File: config.mk
export PLATFORM = ihp-sg13g2
export DESIGN_NAME = pc_fetch_sequencer
export DESIGN_NICKNAME = d
export VERILOG_FILES = /design/src/rtl/pc_fetch_sequencer_pkg.sv /design/src/rtl/pc_fetch_sequencer_pc_next_calc.sv /design/src/rtl/pc_fetch_sequencer.sv
export SDC_FILE = /design/constraint.sdc
export NUM_CORES = 1
export LEC_CHECK = 0
export BUFFER_PORTS_ARGS = -buffer_cell sg13g2_buf_2
export CAP_MARGIN = 20
export CORE_UTILIZATION = 49
export CTS_CLUSTER_SIZE = 6
export DETAILED_ROUTE_END_ITERATION = 10
export PLACE_DENSITY = 0.76
export SLEW_MARGIN = 10
export SYNTH_ARGS = -nofsm -noshare
export SYNTH_HDL_FRONTEND = slang
export SYNTH_SLANG_ARGS = --single-unit
export TNS_END_PERCENT = 30
File: constraint.sdc
create_clock -name clk -period 2.4 [get_ports clk]
set_input_delay 0.12 -clock clk [delete_from_list [all_inputs] [get_ports clk]]
set_output_delay 0.12 -clock clk [all_outputs]
set_load 0.05 [all_outputs]
File: src/rtl/pc_fetch_sequencer_pkg.sv
// Shared definitions for the PC fetch/commit sequencer: FSM state codes,
// PC increment and a word-alignment helper.
package pc_fetch_sequencer_pkg;

    typedef enum logic [1:0] {
        S_FETCH = 2'd0,
        S_EXEC  = 2'd1,
        S_HALT  = 2'd2
    } state_t;

    localparam logic [31:0] PC_STEP = 32'd4;

    // Clears the byte-offset bits so a target always lands on a word boundary.
    function automatic logic [31:0] align_word(input logic [31:0] addr);
        return {addr[31:2], 2'b00};
    endfunction

endpackage

File: src/rtl/pc_fetch_sequencer_pc_next_calc.sv
// Combinational next-PC selection for pc_fetch_sequencer.
// Priority: jump-register > jump > taken branch > sequential.
module pc_next_calc (
    input  logic [31:0] pc_plus4,
    input  logic        ex_jr,
    input  logic        ex_jump,
    input  logic        ex_branch,
    input  logic        ex_zero,
    input  logic [31:0] ex_branch_off,
    input  logic [25:0] ex_jump_idx,
    input  logic [31:0] ex_jr_addr,
    output logic [31:0] next_pc
);

    logic [31:0] branch_target;
    logic [31:0] jump_target;

    // Branch offset is in words; the shift drops the top two bits, which is
    // exactly the mod 2^32 behaviour wanted for the add.
    assign branch_target = pc_plus4 + {ex_branch_off[29:0], 2'b00};
    assign jump_target   = {pc_plus4[31:28], ex_jump_idx, 2'b00};

    always_comb begin
        next_pc = pc_plus4;
        if (ex_jr) begin
            next_pc = ex_jr_addr;
        end else if (ex_jump) begin
            next_pc = jump_target;
        end else if (ex_branch && ex_zero) begin
            next_pc = branch_target;
        end
    end

endmodule

File: src/rtl/pc_fetch_sequencer.sv
// Multi-cycle fetch/commit controller owning the architectural PC.
// Optional target alignment trap: define PC_ALIGN_CHECK_EN.
module pc_fetch_sequencer
    import pc_fetch_sequencer_pkg::*;
#(
    parameter logic [31:0] RESET_PC      = 32'h0000_0000,
    parameter int          CNT_W         = 32,
    parameter int          FETCH_TIMEOUT = 15
) (
    input  logic             clk,
    input  logic             rst,
    output logic             imem_req,
    output logic [31:0]      imem_addr,
    input  logic             imem_ready,
    input  logic [31:0]      imem_rdata,
    output logic [31:0]      instr_out,
    output logic             instr_valid,
    input  logic             ex_done,
    input  logic             ex_jump,
    input  logic             ex_branch,
    input  logic             ex_zero,
    input  logic             ex_jr,
    input  logic [31:0]      ex_branch_off,
    input  logic [25:0]      ex_jump_idx,
    input  logic [31:0]      ex_jr_addr,
    input  logic             ex_halt,
    output logic [31:0]      pc_out,
    output logic [31:0]      pc_plus4,
    output logic [CNT_W-1:0] retire_cnt,
    output logic             halted,
    output logic             fetch_err,
    output logic             misalign_err,
    output state_t           dbg_state
);

    localparam int WAIT_W = (FETCH_TIMEOUT < 2) ? 1 : $clog2(FETCH_TIMEOUT);
    localparam logic [WAIT_W-1:0] WAIT_LAST = WAIT_W'(FETCH_TIMEOUT - 1);

    state_t            state;
    logic [31:0]       pc;
    logic [31:0]       instr_q;
    logic              instr_valid_q;
    logic [CNT_W-1:0]  retire_q;
    logic              fetch_err_q;
    logic [WAIT_W-1:0] wait_cnt;
    logic [31:0]       next_pc;

    assign pc_plus4 = pc + PC_STEP;

    pc_next_calc u_next (
        .pc_plus4      (pc_plus4),
        .ex_jr         (ex_jr),
        .ex_jump       (ex_jump),
        .ex_branch     (ex_branch),
        .ex_zero       (ex_zero),
        .ex_branch_off (ex_branch_off),
        .ex_jump_idx   (ex_jump_idx),
        .ex_jr_addr    (ex_jr_addr),
        .next_pc       (next_pc)
    );

`ifdef PC_ALIGN_CHECK_EN
    logic misalign_q;
`endif

    always_ff @(posedge clk) begin
        if (rst) begin
            state         <= S_FETCH;
            pc            <= RESET_PC;
            instr_q       <= '0;
            instr_valid_q <= 1'b0;
            retire_q      <= '0;
            fetch_err_q   <= 1'b0;
            wait_cnt      <= '0;
`ifdef PC_ALIGN_CHECK_EN
            misalign_q    <= 1'b0;
`endif
        end else begin
            case (state)
                S_FETCH: begin
                    if (imem_ready) begin
                        instr_q       <= imem_rdata;
                        instr_valid_q <= 1'b1;
                        wait_cnt      <= '0;
                        state         <= S_EXEC;
                    end else if (wait_cnt == WAIT_LAST) begin
                        // This is the FETCH_TIMEOUT-th cycle without ready.
                        fetch_err_q <= 1'b1;
                        wait_cnt    <= '0;
                        state       <= S_HALT;
                    end else begin
                        wait_cnt <= wait_cnt + WAIT_W'(1);
                    end
                end
                S_EXEC: begin
                    if (ex_done) begin
                        retire_q      <= retire_q + CNT_W'(1);
                        instr_valid_q <= 1'b0;
                        if (ex_halt) begin
                            state <= S_HALT;
`ifdef PC_ALIGN_CHECK_EN
                        end else if (next_pc[1:0] != 2'b00) begin
                            misalign_q <= 1'b1;
                            state      <= S_HALT;
                        end else begin
                            pc    <= next_pc;
                            state <= S_FETCH;
                        end
`else
                        end else begin
                            pc    <= align_word(next_pc);
                            state <= S_FETCH;
                        end
`endif
                    end
                end
                S_HALT: begin
                    state <= S_HALT;
                end
                default: begin
                    state <= S_HALT;
                end
            endcase
        end
    end

    assign imem_req    = (state == S_FETCH);
    assign imem_addr   = pc;
    assign instr_out   = instr_q;
    assign instr_valid = instr_valid_q;
    assign pc_out      = pc;
    assign retire_cnt  = retire_q;
    assign halted      = (state == S_HALT);
    assign fetch_err   = fetch_err_q;
    assign dbg_state   = state;
`ifdef PC_ALIGN_CHECK_EN
    assign misalign_err = misalign_q;
`else
    assign misalign_err = 1'b0;
`endif

endmodule

==> key figures <==
Floorplanning
  – Initial Utilization: 0.498
  – Die W: 211 µm
  – Die ar.: 0.0445 mm²
  – Standard-cell rows: 46
  – Total core area: 0.0305 mm²
  – # Taps: 0
  – Top-Level Pins: 298
  – Die Y-Extent: 211 µm

Timing
  – Hold Vio Cnt, Final: 0
  – Worst Tran Pin Value: 429 ps
  – RSZ-0062 raised after global routing: true
  – Relative slew margins: 0.829
  – # setup viols final: 16
  – Max-fanout violation count: 1
  – Fin crit share: 1.14
  – Min Tclk post-route: 2750 ps
  – Fmax: 364 MHz
  – Max-slew violation count: 0
  – Final Skew: roughly 3.6 ps
  – Worst setup margin: -345 ps
  – Hold slack: ~26 ps

Logic synthesis
  – Synth cell types: 36
  – Synth Register Bits: roughly 100
  – Synth warn: 1
  – Most used DFF post-synth: dfrbpq_1
  – Synth Instances: 1,189
  – Synth Area per Inst: approximately 13 µm²
  – Synthesized cell area: 0.0152 mm²
  – Sequential element share of the synthesized area: 0.330

Critical path
  – Worst Setup Start Kind: flip-flop
  – Cell chain of the critical path: nand4_1 > buf_2 > nor3_2 > buf_1 > buf_1 > and3_1 > a21oi_1 > or3_1 > a221oi_1 > a22oi_1 > nand4_1 > o21ai_1 > a221oi_1 > or2_1 > a22oi_1 > or3_1 > a221oi_1
  – Setup crit end kind: flip-flop
  – CP Max Fanout: 8
  – Data required, critical path: 2560 ps
  – Crit path largest cell delay: 310 ps
  – WP data arrival: 2900 ps
  – Slowest CP cell: a221oi_1
  – Path type of the worst setup path: flip-flop to flip-flop
  – Top cell by count, worst path: a221oi_1

Clock network
  – CTS Sinks: 102
  – H-tree depth: 4
  – Clock Latency Late Sink: 300 ps
  – Root Buffer: buf_8
  – Cts bufs inserted: 17
  – CTS clock-pin slew for the worst setup and hold paths: 30 ps
  – Max Root-Sink Buffers: 2
  – CTS tree: built

Routing
  – Post-Route WL: 43,200 µm
  – ANT nets after route: 0
  – Vias post-DR: 9,850
  – Routed vias/inst: 5.54
  – Initial drt markers: 610
  – DRC Markers: 0
  – Metal3 wire len: 19,000 µm
  – Metal2 WL: 22,300 µm
  – Metal4 wire length: between 1500 and 2000 µm
  – DR WL/cell: ~24 µm
  – First-pass DRT Iterations: 4

Power and ir drop
  – Net Switching: 1.05 mW
  – Clk pwr share: 0.331
  – Leak: 706 nW
  – Pwr per Cell Area: 224 mW/mm²
  – Gate power share: 0.161
  – Flop pwr share: 0.509
  – Switching share of power: 0.222
  – VDD IR max: approximately 4.7 mV
  – Cell Int Power: about 3.7 mW

GRT
  – Vias in the first global route: ~9,700
  – Largest net degree at the start of global routing: 17
  – Initial antenna violation count: 0
  – Gr usage total: 0.127
  – First-pass GRT wire length: 65,600 µm
  – Remaining Overflow, GRT: 0

Placement
  – Gpl congestion: about 0.59
  – Post-DP HPWL: 34,600 µm
  – Place WS: -291 ps
  – Port Buffers: 286

Worst hold path
  – Hold Path Class: input pin to flip-flop

Outcome
  – Failing checks: max-fanout violations, negative setup slack
  – Status: finished, violations left

Cells and area
  – Fillcell total: 1,564
  – Fin util: 0.693
  – Share of cells above drive strength 1: 0.217
  – NumNets Final: 1,896
  – Area grow syn2layout: 39.3%
  – Antenna cells: 0

Flow run
  – Max-capacitance violation count: 0
flip-flops by register name, summed over array words and instances, names as in the netlist:
register,flops
retire_cnt,32
wait_cnt,4
instr_out,32
dbg_state,2
fetch_err,1
instr_valid,1
imem_addr,30
final timing paths:
kind / startpoint / to / slack (ps) / cells after the start
worst max-delay path: imem_addr[11]$_SDFFE_PP0P_ / imem_addr[31]$_SDFFE_PP0P_ / -350 / 17
worst min-delay path: imem_rdata[21] / instr_out[21]$_SDFFE_PP0P_ / 30 / 3
worst min register to register: fetch_err$_SDFFE_PP0P_ / fetch_err$_SDFFE_PP0P_ / 290 / 2
worst max register to register: imem_addr[11]$_SDFFE_PP0P_ / imem_addr[31]$_SDFFE_PP0P_ / -350 / 17
cell type report:
type	instances	area, µm²	share of cell area
Multi-Input combinational cell	887	8950	0.424
Clock buffer	21	778	0.0369
Clock inverter	10	54.4	0.00258
Sequential cell	102	5030	0.238
Timing Repair Buffer	588	5180	0.245
Tie cell	109	791	0.0375
Inverter	60	328	0.0156
stage by stage:
step                      cell area (µm²)  setup TNS (ps)  instances  power (mW)
after CTS                           20900           -2360       1765        4.74
final                               21100           -3100       1777        4.73
after floorplan                     16100           -5100       1296        2.89
after global placement              19400           -1270       1687        3.12
after global routing                21100           -6980       1777        4.89
after detailed placement            19400           -2870       1687        3.13
power groups by stage:
stage          logic [mW]  clock network, mW  registers (mW)
6_report            0.761               1.57            2.41
5_1_grt             0.821               1.66            2.41
4_1_cts             0.737               1.60            2.41
3_5_place_dp        0.702                  0            2.43
3_3_place_gp        0.694                  0            2.43
2_1_floorplan       0.380                  0            2.51
cells in the mapped netlist (all sizes together), types with 13 or more instances:
master / n / area share
nand2b: 17 / 0.010
o21ai: 91 / 0.054
a22oi: 14 / 0.010
dfrbpq: 102 / 0.33
nand4: 29 / 0.021
nor2: 114 / 0.055
and2: 21 / 0.013
a221oi: 20 / 0.019
xnor2: 79 / 0.076
inv: 60 / 0.022
nor3: 25 / 0.016
a21o: 16 / 0.013
or3: 13 / 0.011
mux2: 14 / 0.017
nand3: 39 / 0.023
xor2: 32 / 0.031
a21oi: 105 / 0.063
nand2: 185 / 0.089
nor4: 16 / 0.012
buf: 138 / 0.071
or2: 18 / 0.011
placed cells by master, fill, tap and decap left out, types with 69 or more instances in the layout:
| cell type | instances |
|---|---|
| tiehi | 102 |
| xnor2_1 | 79 |
| nand2_1 | 182 |
| nor2_1 | 107 |
| inv_1 | 69 |
| a21oi_1 | 99 |
| buf_2 | 298 |
| buf_1 | 253 |
| o21ai_1 | 91 |
| dfrbpq_1 | 84 |
cell families after synthesis:
kind of cell / after synthesis / share of synthesized area
buffers and inverters: 198 / 0.0928
other: 2 / 0.000958
and+or+nand+nor: 516 / 0.294
xor gates and xnor gates: 111 / 0.106
DFF: 102 / 0.330
AOI/OAI and AO/OA: 246 / 0.160
muxes: 14 / 0.0168
layer usage:
layer / track usage / vias up / share of wire
Metal1: - / 5082 / -
Metal4: 0.00468 / 2 / 0.046
Metal5: 0 / - / 0.00053
Metal3: 0.199 / 337 / 0.44
Metal2: 0.316 / 4429 / 0.52
worst max-delay path: cells and delay by family, from the launching register on:
kind / cells / cell delay (ps)
AO/OA/AOI/OAI: 7 / 960
flip-flops: 1 / 230
AND/OR/NAND/NOR: 7 / 1040
buffers and inverters: 3 / 360
repair_timing:
item,CTS,global route
setup buffers,17,14
endpoints found under the hold margin,30,0
pin swaps,18,46
hold buffers,30,0
gates resized for setup,11,28
setup endpoints to repair,20,31
(Power assumes the default switching activity.)
